===== src/rtl/hazard_pkg.sv =====
// hazard_pkg: select encodings, writer-entry type and clog2 helper for the hazard unit.
// Entry fields are sized for the widest supported build (REG_W<=8, NUM_FWD<=4).
package hazard_pkg;
    localparam int FWD_SEL_RF    = 0;
    localparam int FWD_SEL_EXMEM = 1;
    localparam int FWD_SEL_MEMWB = 2;
    localparam int MAX_REG_W     = 8;
    localparam int MAX_SEL_W     = 3;

    typedef struct packed {
        logic                 valid;
        logic [MAX_REG_W-1:0] rd;
        logic [MAX_SEL_W-1:0] ready_stage;
    } wr_entry_t;

    function automatic int clog2(input int v);
        int r;
        r = 0;
        while ((1 << r) < v) r++;
        return r;
    endfunction
endpackage


===== src/rtl/hazard_src_match.sv =====
// hazard_src_match: youngest-writer match for one source operand, giving hazard or bypass select.
module hazard_src_match
    import hazard_pkg::*;
#(
    parameter int NUM_FWD = 2,
    parameter int REG_W   = 5,
    parameter int SEL_W   = clog2(NUM_FWD + 1)
) (
    input  logic [REG_W-1:0]             i_rs,
    input  logic                         i_used,
    input  wr_entry_t [NUM_FWD-1:0]      i_e,
    output logic                         o_hazard,
    output logic [SEL_W-1:0]             o_sel
);
    logic w_found;

    // Scan from EX outward; the first hit shadows any older writer of the same register.
    always_comb begin
        w_found  = 1'b0;
        o_hazard = 1'b0;
        o_sel    = SEL_W'(FWD_SEL_RF);
        for (int k = 0; k < NUM_FWD; k++) begin
            if (!w_found && i_e[k].valid && i_used && (i_rs != '0) &&
                (i_e[k].rd == MAX_REG_W'(i_rs))) begin
                w_found = 1'b1;
                if (int'(i_e[k].ready_stage) > k) o_hazard = 1'b1;
                else o_sel = SEL_W'(k + 1);
            end
        end
    end
endmodule


===== src/rtl/fwd_hazard_unit.sv =====
// fwd_hazard_unit: operand forwarding selects and load-use stall with an in-flight writer window.
// Optional perf counters enabled by defining HAZARD_PERF_CNT_EN.
module fwd_hazard_unit
    import hazard_pkg::*;
#(
    parameter int NUM_SRC = 2,
    parameter int NUM_FWD = 2,
    parameter int REG_W   = 5,
    parameter int SEL_W   = clog2(NUM_FWD + 1)
) (
    input  logic                     clk,
    input  logic                     rst_n,
    input  logic                     id_valid,
    input  logic [NUM_SRC*REG_W-1:0] id_rs,
    input  logic [NUM_SRC-1:0]       id_rs_used,
    input  logic [REG_W-1:0]         id_rd,
    input  logic                     id_regwrite,
    input  logic [SEL_W-1:0]         id_ready_stage,
    input  logic                     pipe_hold,
    input  logic                     flush,
    output logic                     stall,
    output logic [NUM_SRC*SEL_W-1:0] fwd_sel,
    output logic [31:0]              perf_stall_cnt,
    output logic [31:0]              perf_fwd_cnt
);
    wr_entry_t [NUM_FWD-1:0] r_e;
    logic [NUM_SRC*SEL_W-1:0] r_fwd_sel;
    logic [NUM_SRC*SEL_W-1:0] w_sel;
    logic [NUM_SRC-1:0]       w_haz;
    logic                     w_issue;
    wr_entry_t                w_new;

    for (genvar i = 0; i < NUM_SRC; i++) begin : g_src
        hazard_src_match #(.NUM_FWD(NUM_FWD), .REG_W(REG_W), .SEL_W(SEL_W)) u_match (
            .i_rs    (id_rs[i*REG_W +: REG_W]),
            .i_used  (id_rs_used[i]),
            .i_e     (r_e),
            .o_hazard(w_haz[i]),
            .o_sel   (w_sel[i*SEL_W +: SEL_W])
        );
    end

    assign stall   = id_valid & ~flush & (|w_haz);
    assign w_issue = id_valid & ~stall & ~flush & ~pipe_hold;
    assign fwd_sel = r_fwd_sel;
    // rd==x0 never creates a producer, so the regfile path stays selected for it.
    assign w_new   = (w_issue && id_regwrite && id_rd != '0) ?
                     '{valid: 1'b1, rd: MAX_REG_W'(id_rd), ready_stage: MAX_SEL_W'(id_ready_stage)} :
                     '0;

    always_ff @(posedge clk or negedge rst_n) begin
        if (!rst_n) begin
            r_e       <= '0;
            r_fwd_sel <= '0;
        end else if (!pipe_hold) begin
            r_e[0]    <= w_new;
            for (int k = 1; k < NUM_FWD; k++) r_e[k] <= r_e[k-1];
            r_fwd_sel <= w_issue ? w_sel : '0;
        end
    end

`ifdef HAZARD_PERF_CNT_EN
    logic [31:0] r_stall_cnt;
    logic [31:0] r_fwd_cnt;
    logic [31:0] w_nz;
    logic [32:0] w_fwd_sum;

    always_comb begin
        w_nz = '0;
        for (int i = 0; i < NUM_SRC; i++)
            if (w_sel[i*SEL_W +: SEL_W] != '0) w_nz = w_nz + 32'd1;
    end

    assign w_fwd_sum = {1'b0, r_fwd_cnt} + {1'b0, w_nz};

    always_ff @(posedge clk or negedge rst_n) begin
        if (!rst_n) begin
            r_stall_cnt <= '0;
            r_fwd_cnt   <= '0;
        end else if (!pipe_hold) begin
            if (stall && r_stall_cnt != 32'hFFFF_FFFF) r_stall_cnt <= r_stall_cnt + 32'd1;
            if (w_issue) r_fwd_cnt <= w_fwd_sum[32] ? 32'hFFFF_FFFF : w_fwd_sum[31:0];
        end
    end

    assign perf_stall_cnt = r_stall_cnt;
    assign perf_fwd_cnt   = r_fwd_cnt;
`else
    assign perf_stall_cnt = '0;
    assign perf_fwd_cnt   = '0;
`endif
endmodule


===== config.mk =====
export PLATFORM = asap7
export DESIGN_NAME = fwd_hazard_unit
export DESIGN_NICKNAME = d
export VERILOG_FILES = /design/src/rtl/hazard_pkg.sv /design/src/rtl/hazard_src_match.sv /design/src/rtl/fwd_hazard_unit.sv
export SDC_FILE = /design/constraint.sdc
export NUM_CORES = 1
export LEC_CHECK = 0
export ABC_CLOCK_PERIOD_IN_PS = 408
export BUFFER_PORTS_ARGS = -buffer_cell BUFx2_ASAP7_75t_R
export CAP_MARGIN = 20
export CORE_MARGIN = 1
export CORE_UTILIZATION = 40
export CORNER = TC
export DETAILED_ROUTE_END_ITERATION = 8
export PLACE_DENSITY = 0.71
export SETUP_SLACK_MARGIN = 5.0
export SYNTH_ARGS = -nofsm -noshare
export SYNTH_HDL_FRONTEND = slang
export SYNTH_SLANG_ARGS = --single-unit
export TNS_END_PERCENT = 30

===== constraint.sdc =====
# times in ps, capacitances in fF
create_clock -name clk -period 408 [get_ports clk]
set_input_delay 81.6 -clock clk [delete_from_list [all_inputs] [get_ports clk]]
set_output_delay 81.6 -clock clk [all_outputs]
set_load 3 [all_outputs]

After elaboration in Yosys (flattened, before gate mapping). Cells that the tools add are included.

Flip-flop bits (word level): 28. Input bits: 25. Output and inout bits: 69. Word-level logic and storage cells: 61.

Magnitude comparators: 2. Eq/ne operators: 4. Multiplexer cells: 18. Bitwise logic cells: 8. Reduce and logical (&&, ||, !) cells: 22.

Operator list (count): $eq 8x5->1 (4); $logic_and 1x1->1 (16); $reduce_bool 5->1 (3); $mux 12 (1); $mux 2 (6); $mux 1 (10); $gt 3x1->1 const B (2); $and 1x1->1 (5); $mux 4 (1); $not 1->1 (3); $logic_not 1->1 (2); $reduce_or 2->1 (1).

Depth between registers and ports, before layout. Gate-level depths: netlist of the first run.

Depth after elaboration: 19. Depth in mapped cells: 7.

By module. A second synthesis of the first run with hierarchy kept.

Cells, all modules: 207. Area, all modules: 24.407 µm².

Modules (own cells, without submodules): fwd_hazard_unit (instances 1, cells an instance 145, area each 17.350 µm², sequential area each 7.582 µm²); hazard_src_match (instances 2, cells an instance 31, area each 3.528 µm², sequential area each 0.000 µm²).

Least setup slack after synthesis of the first run. Ideal clock, no wire load.

Path kind: in2out. Start: input id_rs[7]. End: output stall. Arrival time: 275.7 ps. Required time: 326.4 ps. Slack: 50.7 ps. Cell stages on the path: 7. Buffers on the path: 1. Cells stage by stage: XNOR2x2 > OR4x1 > OR4x1 > NAND2x1 > AO21x1 > BUFx6f > AOI21x1.

Longest elaborated chain between the ends: 12.

RTL lines: start, declared (line fwd_hazard_unit.sv:14) `input logic [NUM_SRC*REG_W-1:0] id_rs,`; $reduce_bool 5->1 (line hazard_src_match.sv:23) `if (!w_found && i_e[k].valid && i_used && (i_rs != '0) &&`; $logic_and 1x1->1 (2 in series) (line hazard_src_match.sv:23); $mux 1 (line hazard_src_match.sv:23); $logic_not 1->1 (line hazard_src_match.sv:23); $logic_and 1x1->1 (4 in series) (line hazard_src_match.sv:23); $mux 1 * (line hazard_src_match.sv:23); $reduce_or 2->1 * (line fwd_hazard_unit.sv:43) `assign stall = id_valid & ~flush & (|w_haz);`; $and 1x1->1 * (line fwd_hazard_unit.sv:43); end, declared (line fwd_hazard_unit.sv:21) `output logic stall,`.

Every way passes the cells marked *; elsewhere a longest branch is shown, timed or not.

Final worst setup path of the first run.
Start: register r_e[5] (netlist name). End: output stall.

Longest elaborated chain between the ends: 11.

RTL lines: start, declared (line fwd_hazard_unit.sv:26) `wr_entry_t [NUM_FWD-1:0] r_e;`; $eq 8x5->1 (line hazard_src_match.sv:24) `(i_e[k].rd == MAX_REG_W'(i_rs))) begin`; $logic_and 1x1->1 (line hazard_src_match.sv:23); $mux 1 (line hazard_src_match.sv:23); $logic_not 1->1 (line hazard_src_match.sv:23); $logic_and 1x1->1 (4 in series) (line hazard_src_match.sv:23); $mux 1 (line hazard_src_match.sv:23); $reduce_or 2->1 * (line fwd_hazard_unit.sv:43); $and 1x1->1 * (line fwd_hazard_unit.sv:43).

Marked as above.

==> metrics.txt, run 1 <==
run status=finished, violations left; failing checks=negative setup slack; total overflow reported by the global router=0; number of buffers created by CTS=3; Max FO, Critical Path=3; cell count after synthesis=177; Max Root-Sink Buffers=2; Cell Chain, Critical Path=XNOR2x2 -> OR4x1 -> OR4x1 -> NAND2x1 -> AO21x1 -> AOI21x1 -> BUFx3; Netlist Area Pre-Place=21.5 sq um; worst hold path class=in2async; row cnt=26; clk_skew=4.79 ps; number of global-route vias before repair=1493; Critical Path Max Stage Delay=77 ps; final antenna diode count=0; yosys synthesis warning count=1; post-route cell area=24.2 sq um; clock transition at the registers of the reported paths=33 ps; area fraction of the dominant cell type after synthesis=33.4%; hold buffer count at cts=0; die width=9.34 um; top library cells by usage in the layout, fill and taps aside=64 x TIELOx1, 31 x BUFx2, 19 x DFFASRHQNx1, 19 x TIEHIx1, 17 x INVx1; commonest non-fill, non-tap cell in the layout=TIELOx1; average cell area after synthesis=0.122 sq um; Area Growth Syn to Fin=12.4%; library cell contributing the largest single delay on the critical path=DFFASRHQNx1; residual DRC count=0; Buffers & Inverters on Critical Path=1; RSZ-0062 raised after global routing=true; Worst Reg2Reg Path Length in Cells=7; main combinational cell family by area after synthesis=buffers and inverters; wire length of the first global-routing pass=652 um; Pins Over Slew Limit=0; Multi-input gate area=8.47 sq um; pin count of the biggest net entering global routing=28; overall fraction of global-route tracks in use=5.92%; total clock sinks=19; floorplan die height=9.34 um; sequential element share of the synthesized area=33.4%; half-perimeter wire length of the detailed placement result=358 um; CP endpoint kind=primary output; core area=51.2 sq um; Crit Path Class=reg2out; Top cell by count, worst path=OR4x1; Final Hold Violating Endpoints=0; worst hold margin=37.8 ps; library cell occupying the most area in the post-synthesis netlist=DFFASRHQNx1; fill cell total of the finished layout=291; average wire per cell in the routed design=1.53 um; M2 wire length=153 um; worst IR drop on VDD=1.14 mV; wire length on M4=67 um; GP Congestion=0.522; count of buffers from port buffering=29; predominant post-synthesis flop cell=DFFASRHQNx1; CTS tree=built; final net count=250; maximum operating frequency=2.44 GHz; arrival time at the worst endpoint=328 ps; crit path time final=409 ps; Worst slew margin=67.9%; total setup violations reported at the end of the flow=1; register bit count reported by yosys=19; number of post-CTS setup repair buffers=0; cell family contributing the most delay on the critical path=simple AND/OR/NAND/NOR gates; number of antenna-violating nets in the routed design=0; number of cells on the critical path=7; post-detailed-routing wire length=423 um; aggregate negative setup slack=-1.17 ps; measured slew at the worst slew-check pin=103 ps; Post-DP Area=23.8 sq um; top-level I/O count=94; CTS Root Cell=BUFx2; area fraction in compound gates after synthesis=12.1%; ratio of total power to cell area=4750 nW/um^2; data required time at the worst endpoint=326 ps; combined flip-flop and latch cell area=7.20 sq um; Register-to-Register Setup Slack=89 ps; DRT iter0 DRCs=36; count of H-tree levels built during CTS=1; FFs w/ async S/R, synth=100%; Static Leak=13.6 nW; DRT Pass-1 Iters=3; total M3 wirelength after detailed routing=176 um; max cap viols=0; vias=1443; via/cell ratio=5.23; setup slack at placement=19.2 ps; Die ar.=87.2 sq um; initial core utilization=42.1%; post-synthesis simple-gate area fraction=13.0%; share of layout cells above drive strength 1=28.6%; clock insertion delay at the later pin of the skew report=47 ps; post-synth cell types=23; type of element launching the critical path=register; share of the cycle needed by the critical path after routing=100%; most area-consuming cells after synthesis=DFFASRHQNx1 33%, BUFx2 23%, XOR2x2 6.7%; Worst Setup Slack, final=-1.17 ps; total power=0.000115 W; synthesized-area fraction occupied by xor and xnor cells=14.3%; post-synthesis adder-cell area fraction=0%
[through the flow]
step	util, %	cells
after floorplan	-	258
after global placement	46.4	272
after detailed placement	46.4	272
after CTS	47.3	276
after global routing	47.3	276
final	47.3	276
[cell type report]
type / instances / share of cell area, %
Tie cell: 83 / 15.0
Inverter: 17 / 3.07
Clock buffer: 4 / 1.75
Sequential cell: 19 / 29.8
Timing Repair Buffer: 30 / 9.16
Tap cell: 52 / 6.27
Multi-Input combinational cell: 71 / 35.0
[per-layer routing]
layer / up-vias / global-route usage (%) / share of wire, %
M3: 131 / 10.2 / 42
M5: 0 / 2.74 / 6.1
M6: 0 / 0 / 0
M7: - / 0 / 0
M1: 527 / - / -
M2: 739 / 12.3 / 36
M4: 46 / 4.13 / 16
[worst reg2reg max path: stages, from the launching register on]
cell and delay (ps):
DFFASRHQNx1 77, XNOR2x2 42, OR4x1 38, OR4x1 48
NAND2x1 19, AO21x1 25, BUFx3 28, AO32x1 28
[power by group]
| part | switching, W | internal, W | total, W |
|---|---|---|---|
| Combinational | 0.0000229 | 0.0000146 | 0.0000375 |
| Sequential | 0.00000328 | 0.0000383 | 0.0000416 |
| Clock | 0.0000180 | 0.0000179 | 0.0000358 |
[path summary, 6_finish.rpt]
kind / from / endpoint
max: r_e[5] / stall
min: rst_n / r_e[17]
max reg2reg: r_e[5] / fwd_sel[0]
min reg2reg: fwd_sel[2] / fwd_sel[2]
max in group asynchronous: rst_n / r_e[19]
min in group clk: id_ready_stage[1] / r_e[1]
[cells in the mapped netlist, types with 2 or more instances]
| cell type | n |
|---|---|
| OR4x1 | 4 |
| AO32x1 | 11 |
| OR5x1 | 3 |
| XOR2x2 | 9 |
| DFFASRHQNx1 | 19 |
| INVx1 | 17 |
| AO22x2 | 2 |
| AND5x1 | 2 |
| XNOR2x2 | 8 |
| BUFx2 | 67 |
| XNOR2x1 | 2 |
| OA21x2 | 8 |
| NAND2x1 | 13 |
| AND2x2 | 2 |
| AND4x1 | 2 |
[cells by family (layout without fill, tap and decap cells)]
logic type | after synthesis | after routing
simple gates | 29 | 29
xor+xnor | 19 | 19
compound gates | 23 | 23
other cells | 2 | 83
flops | 19 | 19
buf+inv | 85 | 51
[repair_timing]
| item | in CTS | in global routing |
|---|---|---|
| gates cloned | 0 | 0 |
| gates resized for setup | 1 | 0 |
| pin swaps | 9 | 1 |
| setup endpoints to repair | 1 | 1 |
[state kept, by name, indices dropped and copies added (netlist names)]
signal   flops
fwd_sel      4
r_e         15
No activity file was read; power rests on OpenSTA's default activity.
==> run 2, diff against run 1 <==
--- a/config.mk
+++ b/config.mk
@@ -12,8 +12,7 @@
 export CORE_UTILIZATION = 40
 export CORNER = TC
 export DETAILED_ROUTE_END_ITERATION = 8
-export PLACE_DENSITY = 0.71
-export SETUP_SLACK_MARGIN = 5.0
+export PLACE_DENSITY = 0.69
 export SYNTH_ARGS = -nofsm -noshare
 export SYNTH_HDL_FRONTEND = slang
 export SYNTH_SLANG_ARGS = --single-unit
==> run 2 against run 1 <==
  * The flow still finishes with violations (negative setup slack)
  * Design area unchanged
  * Via count about the same
  * Sequential share of layout area unchanged
  * Routed wire length down 0.95%
  * Non-clock buffer count unchanged
  * Final cell count unchanged
  * Register-to-register slack about the same
  * Largest cell class unchanged
  * Largest power group unchanged
  * Highest routed layer unchanged
==> metrics.txt, run 2 (synthesis results as in run 1) <==
total clock sinks=19; core area=51.2 sq um; overall fraction of global-route tracks in use=6.03%; total setup violations reported at the end of the flow=1; Post-DP Area=23.8 sq um; data required time at the worst endpoint=326 ps; Worst Reg2Reg Path Length in Cells=7; wire length of the first global-routing pass=680 um; half-perimeter wire length of the detailed placement result=351 um; floorplan die height=9.34 um; number of buffers created by CTS=3; clk_skew=3.93 ps; worst IR drop on VDD=1.03 mV; RSZ-0062 raised after global routing=true; Area Growth Syn to Fin=12.4%; largest register by flop count=r_e; average wire per cell in the routed design=1.52 um; count of buffers from port buffering=29; crit path time final=410 ps; share of layout cells above drive strength 1=28.6%; number of global-route vias before repair=1504; failing checks=negative setup slack; total overflow reported by the global router=0; Cell Chain, Critical Path=XNOR2x2 -> OR4x1 -> OR4x1 -> NAND2x1 -> AO21x1 -> AOI21x1 -> BUFx3; vias=1442; final net count=250; measured slew at the worst slew-check pin=101 ps; cell family contributing the most delay on the critical path=simple AND/OR/NAND/NOR gates; maximum operating frequency=2.44 GHz; residual DRC count=0; worst hold path class=in2async; commonest non-fill, non-tap cell in the layout=TIELOx1; end of the worst register-to-register path=fwd_sel[0]; post-detailed-routing wire length=419 um; Buffers & Inverters on Critical Path=1; combined flip-flop and latch cell area=7.20 sq um; clock insertion delay at the later pin of the skew report=46 ps; Top cell by count, worst path=OR4x1; Max FO, Critical Path=3; pin count of the biggest net entering global routing=28; run status=finished, violations left; Worst slew margin=68.5%; share of the cycle needed by the critical path after routing=101%; DRT iter0 DRCs=27; via/cell ratio=5.22; row cnt=26; library cell contributing the largest single delay on the critical path=DFFASRHQNx1; Multi-input gate area=8.47 sq um; Die ar.=87.2 sq um; Static Leak=13.6 nW; die width=9.34 um; CTS Root Cell=BUFx2; type of element launching the critical path=register; post-route cell area=24.2 sq um; top library cells by usage in the layout, fill and taps aside=64 x TIELOx1, 31 x BUFx2, 19 x DFFASRHQNx1, 19 x TIEHIx1, 17 x INVx1; number of antenna-violating nets in the routed design=0; max cap viols=0; flip-flop count of the largest register after layout=15; clock transition at the registers of the reported paths=34 ps; Final Hold Violating Endpoints=0; Reg-to-Reg Start=r_e[6]; DRT Pass-1 Iters=2; Max Root-Sink Buffers=2; fill cell total of the finished layout=340; arrival time at the worst endpoint=329 ps; ratio of total power to cell area=4730 nW/um^2; top-level I/O count=94; CTS tree=built; CP endpoint kind=primary output; GP Congestion=0.524; final antenna diode count=0; initial core utilization=42.1%; number of post-CTS setup repair buffers=0; count of H-tree levels built during CTS=1; Pins Over Slew Limit=0; aggregate negative setup slack=-2.37 ps; Crit Path Class=reg2out; Worst Setup Slack, final=-2.37 ps; Critical Path Max Stage Delay=77 ps; Register-to-Register Setup Slack=88 ps
-- run 2: cell counts in the layout (fill, tap and decap cells not counted) --
No cell type changed its count.
-- run 2: layer usage --
layer,GRT usage (%),vias up,wire [um],part of all wire (%)
M7,0,-,0,0
M6,0,0,0,0
M5,2.89,0,29,6.9
M4,4.13,49,62,15
M3,10.3,124,169,40
M2,12.7,741,156,37
M1,-,528,-,-
-- run 2: final cells by class --
cell class,count,share of cell area [%]
multi-input combinational,71,35.0
sequential,19,29.8
tie,83,15.0
timing repair buffer,30,9.16
tap,52,6.27
inverter,17,3.07
clock buffer,4,1.75
-- run 2: power breakdown --
part           internal [W]  switching [W]
Combinational     0.0000146      0.0000228
Clock             0.0000179      0.0000177
Sequential        0.0000383     0.00000324
Total             0.0000708      0.0000437
-- run 2: worst max-delay path by stage --
| stage | start | cells past startpoint | to | slack [ps] |
|---|---|---|---|---|
| 2_1_floorplan | id_rs[7] | 7 | stall | 51 |
| 3_3_place_gp | id_rs[7] | 8 | stall | 20 |
| 3_5_place_dp | id_rs[7] | 8 | stall | 18 |
| 4_1_cts | r_e[6] | 7 | stall | -4 |
| 5_1_grt | r_e[6] | 7 | stall | -14 |
| 6_report | r_e[6] | 7 | stall | -2 |
-- run 2: repair_timing --
action,4_1_cts,5_1_grt
pin swaps,8,1
gates resized for setup,1,0
endpoints found under the setup margin,1,1
hold buffers,0,0
endpoints found under the hold margin,0,0
-- run 2: metrics by stage --
| step | hold slack (ps) | setup slack (ps) | utilization [%] | instances | total power, W |
|---|---|---|---|---|---|
| 4_1_cts | 39.6 | -3.64 | 47.3 | 276 | 0.000114 |
| 3_3_place_gp | 68.1 | 20.4 | 46.4 | 272 | 0.0000796 |
| 3_5_place_dp | 69.1 | 17.9 | 46.4 | 272 | 0.0000797 |
| 5_1_grt | 38.8 | -14.1 | 47.3 | 276 | 0.000118 |
| 2_1_floorplan | 60.4 | 50.7 | - | 258 | 0.0000823 |
| 6_report | 38.1 | -2.37 | 47.3 | 276 | 0.000115 |
